Note: the PDK is modified. The flow below ran on IHP SG13G2 with a modified .lib file, in which the cells' delays, pin capacitances and power were randomly rescaled. The results are therefore not those of the original IHP SG13G2. The other PDK files (.lef, .gds, wire RC) are unchanged.

<file path="config.mk">
export PLATFORM = ihp-sg13g2
export DESIGN_NAME = point_mul_dispatcher
export DESIGN_NICKNAME = d
export VERILOG_FILES = /design/src/rtl/elliptic_curve_structs.sv /design/src/rtl/dispatcher_start_pulse.sv /design/src/rtl/point_mul_dispatcher.sv
export SDC_FILE = /design/constraint.sdc
export NUM_CORES = 1
export LEC_CHECK = 0
export BUFFER_PORTS_ARGS = -buffer_cell sg13g2_buf_4
export CORE_MARGIN = 20
export CORE_UTILIZATION = 50
export CTS_CLUSTER_DIAMETER = 100
export CTS_CLUSTER_SIZE = 8
export DETAILED_ROUTE_END_ITERATION = 16
export LIB_FILES = /design/modified/sg13g2_stdcell_typ_1p20V_25C.lib
export PLACE_DENSITY = 0.82
export REMOVE_ABC_BUFFERS = 1
export SETUP_SLACK_MARGIN = 0.5
export SLEW_MARGIN = 25
export SYNTH_ARGS = -nofsm -noshare
export SYNTH_HDL_FRONTEND = slang
export SYNTH_HIERARCHICAL = 1
export SYNTH_SLANG_ARGS = --single-unit
</file>
<file path="constraint.sdc">
create_clock -name clk -period 2.2 [get_ports clk]
set_input_delay 0.66 -clock clk [delete_from_list [all_inputs] [get_ports clk]]
set_output_delay 0.66 -clock clk [all_outputs]
set_load 0.05 [all_outputs]
</file>
<file path="src/rtl/elliptic_curve_structs.sv">
// Shared elliptic-curve point types for the point-multiplication datapath.
// The point at infinity is encoded as (0,0), which is never on a curve with b != 0.
package elliptic_curve_structs;

    localparam int COORD_WIDTH  = 16;
    localparam int SCALAR_WIDTH = 16;

    typedef struct packed {
        logic [COORD_WIDTH-1:0] x;
        logic [COORD_WIDTH-1:0] y;
    } curve_point_t;

    localparam curve_point_t inf_point = '{x: '0, y: '0};

endpackage

</file>
<file path="src/rtl/dispatcher_start_pulse.sv">
// Start/blank/run sequencer for an external engine: one-cycle start pulse, one
// blank cycle, then the engine's completion level is trusted until it is seen.
module dispatcher_start_pulse (
    input  logic clk,
    input  logic Reset_n,
    input  logic launch,
    input  logic done,
    output logic start,
    output logic fire
);

    typedef enum logic [1:0] {SEQ_IDLE, SEQ_START, SEQ_BLANK, SEQ_RUN} seq_state_t;

    seq_state_t state;

    // NOTE: state and the start pulse use non-blocking assignments so every reader in the same edge sees pre-edge values.
    always_ff @(posedge clk or negedge Reset_n) begin
        if (!Reset_n) begin
            state <= SEQ_IDLE;
            start <= 1'b0;
        end else begin
            start <= 1'b0;
            case (state)
                SEQ_IDLE: begin
                    if (launch) begin
                        state <= SEQ_START;
                        start <= 1'b1;
                    end
                end
                SEQ_START: state <= SEQ_BLANK;
                SEQ_BLANK: state <= SEQ_RUN;
                SEQ_RUN:   if (done) state <= SEQ_IDLE;
                default:   state <= SEQ_IDLE;
            endcase
        end
    end

    // A done level left over from an earlier (or abandoned) operation is masked until the run phase.
    assign fire = (state == SEQ_RUN) && done;

endmodule

</file>
<file path="src/rtl/point_mul_dispatcher.sv">
// Multi-scalar-multiplication dispatcher: feeds jobs to an external multiplier and
// accumulates the products through an external point adder, one batch at a time.
module point_mul_dispatcher
    import elliptic_curve_structs::*;
#(
    parameter int COUNT_W = 16
) (
    input  logic                    clk,
    input  logic                    Reset_n,
    input  logic                    in_valid,
    output logic                    in_ready,
    input  curve_point_t            in_P,
    input  logic [SCALAR_WIDTH-1:0] in_k,
    input  logic                    in_last,
    output logic                    out_valid,
    input  logic                    out_ready,
    output curve_point_t            out_R,
    output logic [COUNT_W-1:0]      out_count,
    output logic                    mul_Reset,
    output curve_point_t            mul_P,
    output logic [SCALAR_WIDTH-1:0] mul_k,
    input  logic                    mul_Done,
    input  curve_point_t            mul_R,
    output logic                    add_Reset,
    output curve_point_t            add_P,
    output curve_point_t            add_Q,
    input  logic                    add_Done,
    input  curve_point_t            add_R
);

    typedef enum logic [2:0] {M_IDLE, M_START, M_BLANK, M_RUN, M_HOLD} mul_state_t;
    typedef enum logic [2:0] {A_IDLE, A_START, A_BLANK, A_RUN, A_OUT} acc_state_t;

    mul_state_t                m_state;
    acc_state_t                a_state;
    curve_point_t              op_P;
    logic [SCALAR_WIDTH-1:0]   op_k;
    logic                      op_last;
    logic                      last_pending;
    curve_point_t              prod;
    logic                      prod_null;
    curve_point_t              acc;
    logic                      acc_empty;
    curve_point_t              addend;
    logic                      tok_last;
    logic [COUNT_W-1:0]        count;

    logic accept, hand, out_hs, mul_launch, add_launch, mul_fire, add_fire;

    assign accept     = in_valid && in_ready;
    assign hand       = (m_state == M_HOLD) && (a_state == A_IDLE);
    assign out_hs     = out_valid && out_ready;
    assign mul_launch = accept && (in_k > SCALAR_WIDTH'(1));
    assign add_launch = hand && !prod_null && !acc_empty;

    dispatcher_start_pulse u_mul_seq (
        .clk    (clk),
        .Reset_n(Reset_n),
        .launch (mul_launch),
        .done   (mul_Done),
        .start  (mul_Reset),
        .fire   (mul_fire)
    );

    dispatcher_start_pulse u_add_seq (
        .clk    (clk),
        .Reset_n(Reset_n),
        .launch (add_launch),
        .done   (add_Done),
        .start  (add_Reset),
        .fire   (add_fire)
    );

    // MUL: accepts jobs, resolves trivial scalars locally, holds the product until ACC takes it.
    always_ff @(posedge clk or negedge Reset_n) begin
        if (!Reset_n) begin
            m_state      <= M_IDLE;
            in_ready     <= 1'b0;
            last_pending <= 1'b0;
            op_P         <= '0;
            op_k         <= '0;
            op_last      <= 1'b0;
            prod         <= '0;
            prod_null    <= 1'b0;
        end else begin
            case (m_state)
                M_IDLE: begin
                    if (accept) begin
                        op_P         <= in_P;
                        op_k         <= in_k;
                        op_last      <= in_last;
                        last_pending <= in_last;
                        prod_null    <= (in_k == '0);
                        if (in_k == '0) begin
                            // A zero scalar contributes nothing; only a final one must reach ACC.
                            if (in_last) begin
                                m_state  <= M_HOLD;
                                in_ready <= 1'b0;
                            end
                        end else if (in_k == SCALAR_WIDTH'(1)) begin
                            prod     <= in_P;
                            m_state  <= M_HOLD;
                            in_ready <= 1'b0;
                        end else begin
                            m_state  <= M_START;
                            in_ready <= 1'b0;
                        end
                    end else if (out_hs) begin
                        last_pending <= 1'b0;
                        in_ready     <= 1'b1;
                    end else begin
                        in_ready <= !last_pending;
                    end
                end
                M_START: m_state <= M_BLANK;
                M_BLANK: m_state <= M_RUN;
                M_RUN: begin
                    if (mul_fire) begin
                        prod    <= mul_R;
                        m_state <= M_HOLD;
                    end
                end
                M_HOLD: begin
                    if (hand) begin
                        m_state  <= M_IDLE;
                        in_ready <= !last_pending;
                    end
                end
                default: m_state <= M_IDLE;
            endcase
        end
    end

    // ACC: folds each product into the running sum and presents the batch result.
    always_ff @(posedge clk or negedge Reset_n) begin
        if (!Reset_n) begin
            a_state   <= A_IDLE;
            acc       <= inf_point;
            acc_empty <= 1'b1;
            addend    <= '0;
            tok_last  <= 1'b0;
            out_valid <= 1'b0;
        end else begin
            case (a_state)
                A_IDLE: begin
                    if (hand) begin
                        tok_last <= op_last;
                        if (prod_null || acc_empty) begin
                            if (!prod_null) begin
                                acc       <= prod;
                                acc_empty <= 1'b0;
                            end
                            if (op_last) begin
                                a_state   <= A_OUT;
                                out_valid <= 1'b1;
                            end
                        end else begin
                            addend  <= prod;
                            a_state <= A_START;
                        end
                    end
                end
                A_START: a_state <= A_BLANK;
                A_BLANK: a_state <= A_RUN;
                A_RUN: begin
                    if (add_fire) begin
                        acc <= add_R;
                        if (tok_last) begin
                            a_state   <= A_OUT;
                            out_valid <= 1'b1;
                        end else begin
                            a_state <= A_IDLE;
                        end
                    end
                end
                A_OUT: begin
                    if (out_ready) begin
                        acc       <= inf_point;
                        acc_empty <= 1'b1;
                        out_valid <= 1'b0;
                        a_state   <= A_IDLE;
                    end
                end
                default: a_state <= A_IDLE;
            endcase
        end
    end

    always_ff @(posedge clk or negedge Reset_n) begin
        if (!Reset_n) begin
            count <= '0;
        end else if (out_hs) begin
            count <= '0;
        end else if (accept) begin
            count <= count + COUNT_W'(1);
        end
    end

    assign mul_P     = op_P;
    assign mul_k     = op_k;
    assign add_P     = acc;
    assign add_Q     = addend;
    assign out_R     = acc;
    assign out_count = count;

endmodule

</file>
<file path="ihp-sg13g2_excerpts/config.mk">
# From ihp-sg13g2/config.mk (excerpt)
# A value set with ?= is a default, which the design's own settings replace.
export DONT_USE_CELLS += \
sg13g2_lgcp_1 \
sg13g2_sighold \
sg13g2_slgcp_1 \
sg13g2_dfrbp_2
export IO_PLACER_V ?= Metal2
export IO_PLACER_H ?= Metal3
export MIN_ROUTING_LAYER    ?= Metal2
export MAX_ROUTING_LAYER    ?= Metal5
</file>
<file path="ihp-sg13g2_excerpts/tech.lef">
# From ihp-sg13g2/lef/sg13g2_tech.lef (excerpt)
LAYER Metal1
  TYPE ROUTING ;
  DIRECTION HORIZONTAL ;
  PITCH 0.42 ;
  WIDTH 0.16 ;
END Metal1
LAYER Metal2
  TYPE ROUTING ;
  DIRECTION VERTICAL ;
  PITCH 0.48 ;
  WIDTH 0.20 ;
END Metal2
LAYER Metal3
  TYPE ROUTING ;
  DIRECTION HORIZONTAL ;
  PITCH 0.42 ;
  WIDTH 0.20 ;
END Metal3
LAYER Metal4
  TYPE ROUTING ;
  DIRECTION VERTICAL ;
  PITCH 0.48 ;
  WIDTH 0.20 ;
END Metal4
LAYER Metal5
  TYPE ROUTING ;
  DIRECTION HORIZONTAL ;
  PITCH 0.42 ;
  WIDTH 0.20 ;
END Metal5
# From ihp-sg13g2/lef/sg13g2_stdcell.lef (excerpt)
SITE CoreSite
  CLASS CORE ;
  SIZE 0.48 BY 3.78 ;
END CoreSite
</file>
<file path="ihp-sg13g2_excerpts/setRC.tcl">
# From ihp-sg13g2/setRC.tcl (excerpt)
# Resistance in kohm and capacitance in pF, per um of wire. Final timing uses extracted values instead.
set_layer_rc -layer Metal2 -resistance 2.53519E-03 -capacitance 1.69121E-04
set_layer_rc -layer Metal3 -resistance 1.54329E-03 -capacitance 1.82832E-04
set_layer_rc -layer Metal4 -resistance 6.31424E-04 -capacitance 1.66454E-04
set_layer_rc -layer Metal5 -resistance 6.84051E-04 -capacitance 8.57431E-05
set_wire_rc -signal -resistance 2.07259E-03 -capacitance 1.73072E-04
set_wire_rc -clock -resistance 2.48603E-03 -capacitance 1.44812E-04
</file>
<file path="ihp-sg13g2_excerpts/modified/cells.lib">
/* Modified .lib (not the original IHP SG13G2 values) */
/* Excerpt of the modified library that the flow read. It holds, for a selection of cell families,
   the type with the most instances after synthesis (run 1). It also covers part of the worst setup
   path after synthesis (run 1). Delay tables are given for some arcs of that path, cut to the rows
   and columns near its slews and loads. Of an arc's conditions, only those that set its delay on
   the path are kept. Further tables are examples, with their first few index points only.
   Everything else is left out. */
/* /design/modified/sg13g2_stdcell_typ_1p20V_25C.lib (modified) */
library (sg13g2_stdcell_typ_1p20V_25C) {
  delay_model : table_lookup;
  capacitive_load_unit (1,pf);
  leakage_power_unit : "1pW";
  time_unit : "1ns";
  voltage_unit : "1V";
  input_threshold_pct_fall : 50;
  input_threshold_pct_rise : 50;
  nom_voltage : 1.2;
  output_threshold_pct_fall : 50;
  output_threshold_pct_rise : 50;
  slew_lower_threshold_pct_fall : 20;
  slew_lower_threshold_pct_rise : 20;
  slew_upper_threshold_pct_fall : 80;
  slew_upper_threshold_pct_rise : 80;
  power_lut_template (POWER_7x7ds1) {
    variable_1 : input_transition_time;
    variable_2 : total_output_net_capacitance;
  }
  lu_table_template (TIMING_DELAY_7x7ds1) {
    variable_1 : input_net_transition;
    variable_2 : total_output_net_capacitance;
  }
  power_lut_template (passive_POWER_7x1ds1) {
    variable_1 : input_transition_time;
  }
  cell (sg13g2_a21o_1) {
    area : 12.7008;
    pin (X) {
      direction : "output";
      function : "((A1*A2)+B1)";
      max_capacitance : 0.3;
      timing () {
        related_pin : "A1";
        timing_sense : positive_unate;
        timing_type : combinational;
        when : "!B1";
        cell_fall (TIMING_DELAY_7x7ds1) {
          index_1 ("0.0186, 0.0966");
          index_2 ("0.001, 0.0234");
          values ( \
            "0.143569, 0.242845", \
            "0.190186, 0.290519" \
          );
        }
      }
    }
    pin (A1) {
      direction : "input";
      capacitance : 0.00217406;
    }
    pin (A2) {
      direction : "input";
      capacitance : 0.00224587;
    }
    pin (B1) {
      direction : "input";
      capacitance : 0.0021053;
    }
  }
  cell (sg13g2_a22oi_1) {
    area : 10.8486;
    cell_leakage_power : 98.5941;
    pin (Y) {
      direction : "output";
      function : "!((A1*A2)+(B1*B2))";
      max_capacitance : 0.3;
      timing () {
        related_pin : "A2";
        timing_sense : negative_unate;
        timing_type : combinational;
        when : "(A1 * B1)";
        cell_rise (TIMING_DELAY_7x7ds1) {
          index_1 ("0.0186, 0.0966");
          index_2 ("0.001, 0.0234, 0.039");
          values ( \
            "0.0957706, 0.299785, 0.439362", \
            "0.142642, 0.352484, 0.492923" \
          );
        }
      }
    }
    pin (A1) {
      direction : "input";
      capacitance : 0.00248289;
    }
    pin (A2) {
      direction : "input";
      capacitance : 0.00247655;
    }
    pin (B1) {
      direction : "input";
      capacitance : 0.0024303;
    }
    pin (B2) {
      direction : "input";
      capacitance : 0.00241231;
    }
  }
  cell (sg13g2_and2_1) {
    area : 9.072;
    cell_leakage_power : 81.1899;
    pin (X) {
      direction : "output";
      function : "(A*B)";
      max_capacitance : 0.3;
      timing () {
        related_pin : "A";
        timing_sense : positive_unate;
        timing_type : combinational;
        cell_rise (TIMING_DELAY_7x7ds1) {
          index_1 ("0.0186, 0.0966, 0.174");
          index_2 ("0.001, 0.0234");
          values ( \
            "0.0709383, 0.144538", \
            "0.105381, 0.180022", \
            "0.127984, 0.203509" \
          );
        }
      }
    }
    pin (A) {
      direction : "input";
      capacitance : 0.00180522;
    }
    pin (B) {
      direction : "input";
      capacitance : 0.00180065;
    }
  }
  cell (sg13g2_buf_1) {
    area : 7.2576;
    cell_leakage_power : 70.6029;
    pin (X) {
      direction : "output";
      function : "A";
      max_capacitance : 0.3;
    }
    pin (A) {
      direction : "input";
      capacitance : 0.00224076;
    }
  }
  cell (sg13g2_buf_4) {
    area : 14.5152;
    pin (X) {
      direction : "output";
      function : "A";
      max_capacitance : 1.2;
      timing () {
        related_pin : "A";
        timing_sense : positive_unate;
        timing_type : combinational;
        cell_fall (TIMING_DELAY_7x7ds1) {
          index_1 ("0.0186, 0.0966, 0.174");
          index_2 ("0.001, 0.0936");
          values ( \
            "0.0743091, 0.150709", \
            "0.118816, 0.196415", \
            "0.148185, 0.228267" \
          );
        }
      }
    }
    pin (A) {
      direction : "input";
      capacitance : 0.00366513;
    }
  }
  cell (sg13g2_dfrbpq_1) {
    area : 48.9888;
    cell_leakage_power : 178.681;
    pin (Q) {
      direction : "output";
      function : "IQ";
      max_capacitance : 0.3;
      timing () {
        related_pin : "CLK";
        timing_sense : non_unate;
        timing_type : rising_edge;
        cell_rise (TIMING_DELAY_7x7ds1) {
          index_1 ("0.0186, 0.0966, 0.174");
          index_2 ("0.001, 0.0234");
          values ( \
            "0.239157, 0.338981", \
            "0.296641, 0.397344", \
            "0.335915, 0.436433" \
          );
        }
      }
    }
    pin (CLK) {
      direction : "input";
      capacitance : 0.0026312;
      internal_power () {
        rise_power (passive_POWER_7x1ds1) {
          index_1 ("0.0186, 0.0966, 0.174");
          values ( \
            "0.0176749, 0.0170568, 0.017099" \
          );
        }
      }
    }
    pin (D) {
      direction : "input";
      capacitance : 0.00134864;
    }
    pin (RESET_B) {
      direction : "input";
      capacitance : 0.00483233;
    }
    ff (IQ,IQN) {
      clear : "RESET_B'";
      clocked_on : "CLK";
      next_state : "D";
    }
  }
  cell (sg13g2_inv_1) {
    area : 5.4432;
    cell_leakage_power : 25.2013;
    pin (Y) {
      direction : "output";
      function : "!(A)";
      max_capacitance : 0.3;
      timing () {
        related_pin : "A";
        timing_sense : negative_unate;
        timing_type : combinational;
        cell_rise (TIMING_DELAY_7x7ds1) {
          index_1 ("0.0186, 0.0966");
          index_2 ("0.001, 0.0234");
          values ( \
            "0.0339318, 0.14008", \
            "0.0657251, 0.210175" \
          );
        }
      }
    }
    pin (A) {
      direction : "input";
      capacitance : 0.00229396;
    }
  }
  cell (sg13g2_mux2_1) {
    area : 18.144;
    cell_leakage_power : 177.364;
    pin (X) {
      direction : "output";
      function : "(!S*A0)+(S*A1)";
      max_capacitance : 0.3;
      timing () {
        related_pin : "A0";
        timing_sense : positive_unate;
        timing_type : combinational;
        cell_rise (TIMING_DELAY_7x7ds1) {
          index_1 ("0.0186, 0.0966, 0.174");
          index_2 ("0.001, 0.0234, 0.039");
          values ( \
            "0.0715415, 0.135491, 0.175688", \
            "0.103701, 0.167952, 0.208236", \
            "0.125585, 0.190644, 0.231058" \
          );
        }
      }
      internal_power () {
        related_pin : "S";
        rise_power (POWER_7x7ds1) {
          index_1 ("0.0186, 0.0966");
          index_2 ("0.001, 0.0234, 0.039");
          values ( \
            "0.0133429, 0.0139023, 0.0139428", \
            "0.0132086, 0.0137397, 0.0138255" \
          );
        }
      }
    }
    pin (A0) {
      direction : "input";
      capacitance : 0.00250249;
    }
    pin (A1) {
      direction : "input";
      capacitance : 0.00259615;
    }
    pin (S) {
      direction : "input";
      capacitance : 0.00454528;
    }
  }
  cell (sg13g2_nand2b_1) {
    area : 9.072;
    cell_leakage_power : 96.4635;
    pin (Y) {
      direction : "output";
      function : "!(!A_N*B)";
      max_capacitance : 0.3;
    }
    pin (A_N) {
      direction : "input";
      capacitance : 0.0022646;
    }
    pin (B) {
      direction : "input";
      capacitance : 0.00305562;
    }
  }
  cell (sg13g2_nand4_1) {
    area : 10.8864;
    pin (Y) {
      direction : "output";
      function : "!(A*B*C*D)";
      max_capacitance : 0.3;
      timing () {
        related_pin : "B";
        timing_sense : negative_unate;
        timing_type : combinational;
        cell_fall (TIMING_DELAY_7x7ds1) {
          index_1 ("0.0966, 0.174");
          index_2 ("0.001, 0.0234");
          values ( \
            "0.153425, 0.444336", \
            "0.182547, 0.49232" \
          );
        }
      }
    }
    pin (A) {
      direction : "input";
      capacitance : 0.00289974;
    }
    pin (B) {
      direction : "input";
      capacitance : 0.00304044;
    }
    pin (C) {
      direction : "input";
      capacitance : 0.00305936;
    }
    pin (D) {
      direction : "input";
      capacitance : 0.00302933;
    }
  }
  cell (sg13g2_nor2_1) {
    area : 7.2576;
    cell_leakage_power : 56.388;
    pin (Y) {
      direction : "output";
      function : "!(A+B)";
      max_capacitance : 0.3;
      internal_power () {
        related_pin : "B";
        rise_power (POWER_7x7ds1) {
          index_1 ("0.0186, 0.0966, 0.174");
          index_2 ("0.001, 0.0234, 0.039");
          values ( \
            "0.00369289, 0.00438361, 0.00438775", \
            "0.00355498, 0.00396486, 0.00402358", \
            "0.00380973, 0.00392829, 0.00395977" \
          );
        }
      }
    }
    pin (A) {
      direction : "input";
      capacitance : 0.00319271;
    }
    pin (B) {
      direction : "input";
      capacitance : 0.00306501;
    }
  }
  cell (sg13g2_nor4_1) {
    area : 10.8864;
    pin (Y) {
      direction : "output";
      function : "!(A+B+C+D)";
      max_capacitance : 0.3;
      timing () {
        related_pin : "A";
        timing_sense : negative_unate;
        timing_type : combinational;
        cell_rise (TIMING_DELAY_7x7ds1) {
          index_1 ("0.0186, 0.0966");
          index_2 ("0.001, 0.0234");
          values ( \
            "0.108918, 0.359646", \
            "0.132691, 0.384153" \
          );
        }
      }
    }
    pin (A) {
      direction : "input";
      capacitance : 0.00313609;
    }
    pin (B) {
      direction : "input";
      capacitance : 0.00315315;
    }
    pin (C) {
      direction : "input";
      capacitance : 0.00312095;
    }
    pin (D) {
      direction : "input";
      capacitance : 0.00297422;
    }
  }
  cell (sg13g2_o21ai_1) {
    area : 9.072;
    cell_leakage_power : 53.1888;
    pin (Y) {
      direction : "output";
      function : "!((A1+A2)*B1)";
      max_capacitance : 0.3;
      timing () {
        related_pin : "A1";
        timing_sense : negative_unate;
        timing_type : combinational;
        cell_rise (TIMING_DELAY_7x7ds1) {
          index_1 ("0.0186, 0.0966, 0.174");
          index_2 ("0.001, 0.0234, 0.039");
          values ( \
            "0.0882308, 0.295188, 0.436899", \
            "0.12586, 0.337962, 0.480047", \
            "0.150327, 0.37457, 0.517175" \
          );
        }
      }
    }
    pin (A1) {
      direction : "input";
      capacitance : 0.00296696;
    }
    pin (A2) {
      direction : "input";
      capacitance : 0.00293973;
    }
    pin (B1) {
      direction : "input";
      capacitance : 0.00282447;
    }
  }
  cell (sg13g2_or2_1) {
    area : 9.072;
    cell_leakage_power : 43.6601;
    pin (X) {
      direction : "output";
      function : "(A+B)";
      max_capacitance : 0.3;
      timing () {
        related_pin : "A";
        timing_sense : positive_unate;
        timing_type : combinational;
        cell_rise (TIMING_DELAY_7x7ds1) {
          index_1 ("0.0186, 0.0966, 0.174");
          index_2 ("0.001, 0.0234");
          values ( \
            "0.0901867, 0.195746", \
            "0.149649, 0.256045", \
            "0.187995, 0.295782" \
          );
        }
      }
    }
    pin (A) {
      direction : "input";
      capacitance : 0.00175281;
    }
    pin (B) {
      direction : "input";
      capacitance : 0.00163096;
    }
  }
  cell (sg13g2_xnor2_1) {
    area : 14.5152;
    cell_leakage_power : 74.0115;
    pin (Y) {
      direction : "output";
      function : "!(A^B)";
      max_capacitance : 0.3;
      timing () {
        related_pin : "A";
        timing_sense : non_unate;
        timing_type : combinational;
        cell_rise (TIMING_DELAY_7x7ds1) {
          index_1 ("0.0186, 0.0966");
          index_2 ("0.001, 0.0234");
          values ( \
            "0.0772425, 0.264709", \
            "0.116352, 0.310388" \
          );
        }
      }
    }
    pin (A) {
      direction : "input";
      capacitance : 0.0059591;
    }
    pin (B) {
      direction : "input";
      capacitance : 0.00539361;
    }
  }
}
</file>
# results with the modified .lib
## The excerpt's cells in the synthesized netlist (run 1)

Cells by type:

| library cell | number | total area (um^2) |
|---|---|---|
| dfrbpq_1 | 179 | 8,769.0 |
| mux2_1 | 113 | 2,050.3 |
| inv_1 | 75 | 408.2 |
| nor2_1 | 60 | 435.5 |
| buf_1 | 50 | 362.9 |
| o21ai_1 | 39 | 353.8 |
| a22oi_1 | 38 | 412.2 |
| nand2b_1 | 37 | 335.7 |
| a21o_1 | 35 | 444.5 |
| or2_1 | 35 | 317.5 |
| buf_4 | 11 | 159.7 |
| xnor2_1 | 11 | 159.7 |
| nand4_1 | 8 | 87.1 |
| nor4_1 | 6 | 65.3 |
| and2_1 | 6 | 54.4 |
| other types (19) | 97 | 1,192.1 |
| all cells | 800 | 15,607.8 |

## Slew, load and delay along the worst setup path after synthesis (run 1)

Ideal clock, no wire load.

| start of the path | value |
|---|---|
| path type | input-to-reg |
| input arrival | 0.6600 ns |

Arc by arc:

| library cell | pins | transitions | input slew (ns) | output load (pF) | cell delay (ns) | output arrival (ns) |
|---|---|---|---|---|---|---|
| nor4_1 | A->Y | fall->rise | 0.0000 | 0.0031 | 0.1272 | 0.7872 |
| nand4_1 | B->Y | rise->fall | 0.1082 | 0.0035 | 0.1907 | 0.9779 |
| buf_4 | A->X | fall->fall | 0.1406 | 0.0253 | 0.1563 | 1.1341 |
| a21o_1 | A1->X | fall->fall | 0.0456 | 0.0035 | 0.1709 | 1.3050 |
| buf_4 | A->X | fall->fall | 0.0467 | 0.0251 | 0.1103 | 1.4153 |
| buf_4 | A->X | fall->fall | 0.0413 | 0.0244 | 0.1066 | 1.5219 |
| a22oi_1 | A2->Y | fall->rise | 0.0405 | 0.0013 | 0.1121 | 1.6340 |

| at the end point | value |
|---|---|
| data arrival time | 1.6340 ns |
| required time | 1.9872 ns |
| path slack | 0.3532 ns |

# results with the modified .lib
==> impl_results.md, run 1 <==
- Metal4 Wirelength: 1.08 mm
- Compound-Gate Fraction of Synth Area: 8.44%
- Main combinational cell family by area after synthesis: multiplexers
- Cell type contributing the most total cell area after synthesis: sg13g2_dfrbpq_1
- Hold Violations, Final: 0
- Final setup violation count: 0
- TritonCTS buffer count: slightly below 50
- Die footprint: 47,000 µm²
- Die height: ~220 µm
- Proportion of synthesized chip area in sequential cells: between 50% and 60%
- Share of the core filled with cells: 72.6%
- Worst-path fanout max: 8
- Count of final max-slew check failures: 0
- R2R setup slack: 0.53 ns
- Flip-flop and latch count after synthesis: 179
- Leakage power: 372 nW
- Worst EP arrival: 1.90 ns
- Category of the worst setup path launch point: input port
- Critical register-to-register path endpoint: prod[11]$_DFFE_PN0P_
- Clock slew seen by the registers of the worst setup and hold paths: 0.03 ns
- Setup TNS: 0 ns
- RSZ-0062 raised after global routing: yes
- Starting Density: roughly 51%
- Primary flip-flop cell chosen by synthesis mapping: sg13g2_dfrbpq_1
- Hold-critical path depth: 1
- Global route overflow: 0
- Post-synthesis instance area: 15,600 µm²
- Placement Rows: 46
- Number of max-fanout violations in the final report: 1
- Final weighted congestion in routability-driven placement: 0.608
- Count of filler cells inserted in the layout: between 1,000 and 1,500
- Upper clock frequency limit: 597 MHz
- Post-synthesis share of cell area spent on xor and xnor gates: 1.30%
- Class of the most critical hold timing path: reg -> reg
- Cells on worst reg2reg path: 7
- Average footprint of a synthesized cell: 19.5 µm²
- Clock tree skew after final layout: 0.00690 ns
- Worst-case vdd ir drop: around 0.010 V
- Vias: 7,035
- Largest net degree at the start of global routing: 17
- Required time at the endpoint of the critical path: 2.42 ns
- Worst Setup Slack, final: 0.526 ns
- Metal2 wire length: slightly above 20 mm
- Tap cell count: 0
- Type of the worst setup path: in -> reg
- Worst min-delay path endpoint: u_mul_seq/start$_DFF_PN0_
- Fin crit period: 1.67 ns
- Max-Slew Margin vs Limit: approximately 85%
- Distinct cell type count of the synthesized netlist: 34
- Root cell of the clock tree: sg13g2_buf_8
- Run status: complete, but fails checks
- Area added between synthesis and finish: 42.4%
- Violations in the final reports: max-fanout violations
- Combined global-route utilization of all metal layers: 10.6%
- Fraction of layout cells with a size suffix above 1: 37.4%
- Depth of the CTS H-tree: 5
- Min-delay src: u_mul_seq/state[1]$_DFFE_PN0P_
- PwrDens: between 900 and 1000 nW/µm²
- Gate count after technology mapping: 800
- TritonCTS clock tree: done
- Startpoint of the most critical register-to-register path: m_state[2]$_DFFE_PN0P_
- Top cells by instance count after synthesis: sg13g2_dfrbpq_1, sg13g2_mux2_1, sg13g2_inv_1, sg13g2_nor2_1, sg13g2_buf_1
- Vias per Instance: 5.91
- Layout net count: 1,298
- Routed length per instance: 32.2 µm
- Count of TritonRoute iterations in the first routing pass: 5
- Post-DP HPWL: 29.7 mm
- Routed Wire Length: 38.4 mm
- Top cells by area in the synthesized netlist: sg13g2_dfrbpq_1, sg13g2_mux2_1, sg13g2_a21o_1
- Yosys warns: 5
- Most numerous cell in the Yosys netlist: sg13g2_dfrbpq_1
- Die X-Extent: 217 µm
- Final clock period utilization by the worst path: 76.1%
- Worst slack, placed: 0.00354 ns
- Pin slew with the least headroom to its limit: 0.370 ns
- DRC violations left: 0
- Maximum capacitance violations: 0
- Count of port buffers added during placement: roughly 280
- Initial antenna violation count: 0
- Inserted Diodes: 0
- Final ANT Viol Nets: 0
- Vias in the first global route: around 7,300
- First-pass GRT wire length: 56.4 mm
- Crit end category: flip-flop
- Metal3 wire length: between 15 and 20 mm
- Post-synth top area share: 56.2%
- First-iteration detailed-routing DRC count: 397
- # IOs: 283
- CTS max path bufs: 3
- Simple-gate share of the synthesized area: 11.7%
- Latest clock arrival within the worst-skew pair: 0.45 ns
- Standard cell core area: 30,600 µm²
- Num Clock Sinks: 179
- Mux cell area share after synthesis: roughly 13%
==> where the power goes <==
part	internal [mW]	switching (mW)
Sequential	9.78	0.647
Clock	2.89	1.03
Combinational	3.85	3.46
==> critical path, stage by stage <==
cell,delay [ns]
sg13g2_buf_4,0.07
sg13g2_nor4_2,0.14
sg13g2_nand4_1,0.24
sg13g2_buf_2,0.17
sg13g2_a21o_1,0.22
sg13g2_buf_8,0.14
sg13g2_buf_2,0.11
sg13g2_a22oi_1,0.14
==> cells by family (layout without fill, tap and decap cells) <==
group / after synthesis / after routing
buf+inv: 165 / 555
compound gates: 122 / 122
simple gates: 205 / 205
flops: 179 / 179
xor+xnor: 14 / 14
mux: 115 / 115
==> worst max path at each step <==
stage / from / end / slack (ns) / cells past startpoint
6_report: in_k[8] / prod[11]$_DFFE_PN0P_ / 0.53 / 8
5_1_grt: m_state[2]$_DFFE_PN0P_ / prod[15]$_DFFE_PN0P_ / 0.43 / 7
4_1_cts: in_ready$_DFFE_PN0P_ / in_ready / 0.45 / 2
3_5_place_dp: in_k[9] / prod[15]$_DFFE_PN0P_ / 0.004 / 8
3_3_place_gp: add_Done / add_P[17]$_DFFE_PN0P_ / 0.03 / 7
2_1_floorplan: m_state[2]$_DFFE_PN0P_ / prod[0]$_DFFE_PN0P_ / -2.10 / 3
==> cells in the final DEF, fill, tap and decap left out, types with 3 or more instances in the layout <==
cell type / instances
sg13g2_buf_4: 245
sg13g2_nand3_1: 11
sg13g2_a221oi_1: 3
sg13g2_buf_2: 38
sg13g2_nor4_2: 4
sg13g2_o21ai_1: 39
sg13g2_xor2_1: 3
sg13g2_inv_1: 75
sg13g2_nor4_1: 4
sg13g2_and2_1: 6
sg13g2_and3_1: 4
sg13g2_nor2_1: 60
sg13g2_nand2b_1: 37
sg13g2_a21oi_1: 7
sg13g2_a21o_1: 35
sg13g2_nor3_1: 14
sg13g2_buf_16: 18
sg13g2_nand2_1: 11
sg13g2_dfrbpq_2: 38
sg13g2_nand4_1: 8
sg13g2_buf_1: 86
sg13g2_mux2_1: 113
sg13g2_a22oi_1: 38
sg13g2_buf_8: 92
sg13g2_or2_1: 35
sg13g2_xnor2_1: 11
sg13g2_dfrbpq_1: 141
==> flip-flops by register name, summed over array words and instances, names as in the netlist, 2 cells and up <==
name and flops:
prod 32, u_add_seq/state 2, mul_P 32, add_Q 32, mul_k 16, out_count 16
m_state 3, u_mul_seq/state 2, add_P 32, a_state 3
==> stage by stage <==
step,instances,power (mW),cell area (µm²),hold WS (ns)
after floorplan,711,14.5,14600,0.382
after global placement,1103,16.9,19700,0.395
after detailed placement,1103,17.0,19700,0.409
after CTS,1170,21.1,21500,0.398
after global routing,1190,22.3,22200,0.382
final,1190,21.7,22200,0.400
==> what timing repair did <==
action                                  4_1_cts  5_1_grt
endpoints found under the hold margin         0        0
hold buffers                                  0        0
pin swaps                                     7       32
setup buffers                                 5       20
gates resized for setup                      32       91
endpoints found under the setup margin       80      164
==> area by class of cell <==
| type | count | area (µm²) | area share [%] |
|---|---|---|---|
| clock buffers | 62 | 1620 | 7.30 |
| inverters | 76 | 415 | 1.87 |
| multi-input cells | 456 | 5470 | 24.6 |
| flip-flops and latches | 179 | 8840 | 39.8 |
| repair buffers | 417 | 5890 | 26.5 |
==> per-layer routing <==
metal / track usage (%) / share of wire (%) / vias up
Metal5: 0 / 0.031 / -
Metal4: 0.0561 / 2.8 / 2
Metal3: 16.7 / 43 / 179
Metal2: 26.6 / 54 / 3288
Metal1: - / - / 3566
Power figures use the tool's default switching activity.
==> run 2: changes to the inputs <==
--- a/config.mk
+++ b/config.mk
@@ -5,6 +5,7 @@
 export SDC_FILE = /design/constraint.sdc
 export NUM_CORES = 1
 export LEC_CHECK = 0
+export ABC_AREA = 1
 export BUFFER_PORTS_ARGS = -buffer_cell sg13g2_buf_4
 export CORE_MARGIN = 20
 export CORE_UTILIZATION = 50
==> constraint.sdc (replaced) <==
create_clock -name clk -period 1.7 [get_ports clk]
set_input_delay 0.51 -clock clk [delete_from_list [all_inputs] [get_ports clk]]
set_output_delay 0.51 -clock clk [all_outputs]
set_load 0.05 [all_outputs]
# results with the modified .lib
==> run 2 against run 1 <==
Compared with the run above:
- the flow finishes with violations (max-fanout violations, negative setup slack)
- synthesized cell count rose by 3.8%
- first-iteration DRC count grew 140%
- power is 57% higher
- critical endpoint is now add_P[8]$_DFFE_PN0P_
- highest routed layer unchanged
==> impl_results.md, run 2 <==
- Run status: complete, but fails checks (unchanged)
- Violations in the final reports: max-fanout violations, negative setup slack (was max-fanout violations)
- Storage element area: 8980 µm² (was 8840 µm²)
- # IOs: 283 (unchanged)
- Global route overflow: 0 (unchanged)
- Crit end category: flip-flop (unchanged)
- Starting Density: 51.9% (was 51.0%)
- Fin crit period: 1.91 ns
- Worst-path fanout max: 7 (was 8)
- CTS max path bufs: 3 (unchanged)
- Leakage power: 315 nW (was 372 nW)
- Die height: 213 µm (was 217 µm)
- Max-Slew Margin vs Limit: 83.3% (was 85.3%)
- Most common cell after layout, fill and taps aside: sg13g2_buf_8 (was sg13g2_buf_4)
- First-iteration detailed-routing DRC count: 946 (was 397)
- Fraction of layout cells with a size suffix above 1: 54.3% (was 37.4%)
- Compound-Gate Fraction of Synth Area: 12.0% (was 8.44%)
- Count of final max-slew check failures: 0 (unchanged)
- Hold Violations, Final: 0 (unchanged)
- Metal3 wire length: 21.6 mm (was 16.6 mm)
- Cells on worst reg2reg path: 11 (was 7)
- DRC violations left: 0 (unchanged)
- Post-synth top area share: 58.9% (was 56.2%)
- Standard cell core area: 28,700 µm² (was 30,600 µm²)
- Clock tree skew after final layout: 0.0158 ns (was 0.00690 ns)
- Hold-critical path depth: 2 (was 1)
- Area added between synthesis and finish: 74.7% (was 42.4%)
- Hold Buf Count CTS: 0 (unchanged)
- Routed Wire Length: 55.5 mm (was 38.4 mm)
- Number of max-fanout violations in the final report: 1 (unchanged)
- Worst Setup Slack, final: -0.207 ns (was 0.526 ns)
- Worst-case vdd ir drop: 0.0113 V (was 0.0100 V)
- Final ANT Viol Nets: 0 (unchanged)
- Top cells by area in the synthesized netlist: sg13g2_dfrbpq_1, sg13g2_a21oi_1, sg13g2_nor2_1 (was sg13g2_dfrbpq_1, sg13g2_mux2_1, sg13g2_a21o_1)
- Flip-flop and latch count after synthesis: 179 (unchanged)
- Final weighted congestion in routability-driven placement: 0.613 (was 0.608)
- R2R setup slack: -0.21 ns (was 0.53 ns)
- Inserted Diodes: 0 (unchanged)
- Primary flip-flop cell chosen by synthesis mapping: sg13g2_dfrbpq_1 (unchanged)
- Startpoint of the most critical register-to-register path: m_state[0]$_DFFE_PN0P_ (was m_state[2]$_DFFE_PN0P_)
- Vias per Instance: 6.44 (was 5.91)
- Cell type contributing the most total cell area after synthesis: sg13g2_dfrbpq_1 (unchanged)
- Routed length per instance: 39.8 µm (was 32.2 µm)
- Die footprint: 45,200 µm² (was 47,000 µm²)
- Min-delay src: in_P[24] (was u_mul_seq/state[1]$_DFFE_PN0P_)
- Gate count after technology mapping: 830 (was 800)
- Largest net degree at the start of global routing: 17 (unchanged)
- Pin slew with the least headroom to its limit: 0.418 ns (was 0.370 ns)
- Post-synthesis share of cell area spent on xor and xnor gates: 0% (was 1.30%)
- Count of filler cells inserted in the layout: 624 (was 1,262)
- Critical register-to-register path endpoint: add_P[8]$_DFFE_PN0P_ (was prod[11]$_DFFE_PN0P_)
- Category of the worst setup path launch point: flip-flop (was input port)
- Simple-gate share of the synthesized area: 15.0% (was 11.7%)
- Count of port buffers added during placement: 282 (unchanged)
- Worst min-delay path endpoint: mul_P[24]$_DFFE_PN0P_ (was u_mul_seq/start$_DFF_PN0_)
- Initial antenna violation count: 0 (unchanged)
- Metal2 wire length: 28.8 mm (was 20.7 mm)
- Final setup violation count: 52 (was 0)
- Average footprint of a synthesized cell: 17.9 µm² (was 19.5 µm²)
- Maximum capacitance violations: 0 (unchanged)
- TritonCTS clock tree: done (unchanged)
- Latest clock arrival within the worst-skew pair: 0.47 ns (was 0.45 ns)
- RSZ-0062 raised after global routing: yes (unchanged)
- Num Clock Sinks: 179 (unchanged)
- Class of the most critical hold timing path: in -> reg (was reg -> reg)
- Proportion of synthesized chip area in sequential cells: 58.9% (was 56.2%)
- PwrDens: 1310 nW/µm² (was 974 nW/µm²)
- Most numerous cell in the Yosys netlist: sg13g2_dfrbpq_1 (unchanged)
- Post-DP HPWL: 30.2 mm (was 29.7 mm)
- Metal4 Wirelength: 4.93 mm (was 1.08 mm)
- Depth of the CTS H-tree: 5 (unchanged)
- Count of TritonRoute iterations in the first routing pass: 5 (unchanged)
- Type of the worst setup path: reg -> reg (was in -> reg)
- Die X-Extent: 213 µm (was 217 µm)
- Vias: 8,984 (was 7,035)
- Post-layout total power: 34.0 mW (was 21.7 mW)
- Placement Rows: 44 (was 46)
- TritonCTS buffer count: 49 (unchanged)
- Upper clock frequency limit: around 520 MHz
- Layout net count: 1,502 (was 1,298)
- Yosys warns: 5 (unchanged)
- Required time at the endpoint of the critical path: 1.92 ns (was 2.42 ns)
- Share of the core filled with cells: 90.7% (was 72.6%)
- Worst EP arrival: 2.13 ns (was 1.90 ns)
- Combined global-route utilization of all metal layers: 11.7% (was 10.6%)
- Mux cell area share after synthesis: 5.61% (was 13.4%)
- Vias in the first global route: 7,569 (was 7,285)
- Top cells by instance count after synthesis: sg13g2_dfrbpq_1, sg13g2_nor2_1, sg13g2_a21oi_1, sg13g2_inv_1, sg13g2_mux2_1 (was sg13g2_dfrbpq_1, sg13g2_mux2_1, sg13g2_inv_1, sg13g2_nor2_1, sg13g2_buf_1)
- Main combinational cell family by area after synthesis: simple AND/OR/NAND/NOR gates (was multiplexers)
- Root cell of the clock tree: sg13g2_buf_8 (unchanged)
- First-pass GRT wire length: 59.1 mm (was 56.4 mm)
- Commonest non-fill, non-tap cells in the layout: sg13g2_buf_8, sg13g2_buf_1, sg13g2_buf_4 (was sg13g2_buf_4, sg13g2_dfrbpq_1, sg13g2_mux2_1)
- Tap cell count: 0 (unchanged)
- Post-synthesis instance area: 14,900 µm² (was 15,600 µm²)
- Distinct cell type count of the synthesized netlist: 28 (was 34)
- Clock slew seen by the registers of the worst setup and hold paths: 0.04 ns (was 0.03 ns)
- Final clock period utilization by the worst path: 112%
- Multi-input logic area: 5510 µm² (was 5470 µm²)
run 2: per-stage QoR:
stage	setup slack, ns	instance area, µm²	hold slack (ns)	setup TNS (ns)	instances
after detailed placement	-0.660	19900	0.415	-24.80	1202
after global routing	-0.280	26000	0.224	-9.59	1394
after floorplan	-1.85	14100	0.403	-164.47	754
after CTS	0.0278	22300	0.245	0	1293
after global placement	-0.392	19800	0.414	-16.48	1199
final	-0.207	26000	0.256	-4.51	1394
run 2: logic make-up after synthesis:
family	Yosys count
AOI/OAI and AO/OA	184
DFF	179
and+or+nand+nor	262
buffers and inverters	159
muxes	46
run 2: timing repair:
item                       in CTS  in global routing
setup endpoints to repair     339                339
setup buffers                  29                101
pin swaps                      10                 22
gates resized for setup       113                430
run 2: final cells by class:
class                      count  share of cell area (%)
sequential                   179                    34.5
inverter                      83                    2.03
multi-input combinational    492                    21.2
timing repair buffer         578                    36.0
clock buffer                  62                    6.24
run 2: worst max-delay path: stages, from the launching register on:
cell             delay [ns]
sg13g2_dfrbpq_2        0.31
sg13g2_nor2_2          0.09
sg13g2_nand2_2         0.11
sg13g2_a22oi_1         0.21
sg13g2_inv_2           0.12
sg13g2_nor2b_2         0.07
sg13g2_o21ai_1         0.12
sg13g2_nor2_2          0.17
sg13g2_buf_8           0.18
sg13g2_buf_16          0.11
sg13g2_nor2_2          0.03
sg13g2_a21oi_2         0.14
run 2: report_power, final:
| part | switching, mW | internal [mW] |
|---|---|---|
| registers | 1.22 | 13.4 |
| clock network | 1.52 | 3.75 |
| logic | 6.39 | 7.75 |
| total | 9.13 | 24.9 |
run 2: layer usage:
metal	vias to the layer above	share of wire, %	track usage, %
Metal4	12	8.9	0.0789
Metal2	4377	52	28.8
Metal5	-	0.42	0
Metal1	3987	-	-
Metal3	608	39	18.8
run 2: worst max-delay path by stage:
| stage | slack, ns | depth (start not counted) | to | start |
|---|---|---|---|---|
| after global placement | -0.39 | 10 | prod[21]$_DFFE_PN0P_ | in_k[13] |
| after CTS | 0.03 | 11 | add_P[9]$_DFFE_PN0P_ | m_state[1]$_DFFE_PN0P_ |
| after floorplan | -1.85 | 5 | prod[0]$_DFFE_PN0P_ | m_state[1]$_DFFE_PN0P_ |
| after detailed placement | -0.66 | 11 | prod[28]$_DFFE_PN0P_ | in_k[13] |
| after global routing | -0.28 | 11 | add_P[8]$_DFFE_PN0P_ | m_state[0]$_DFFE_PN0P_ |
| final | -0.21 | 11 | add_P[8]$_DFFE_PN0P_ | m_state[0]$_DFFE_PN0P_ |
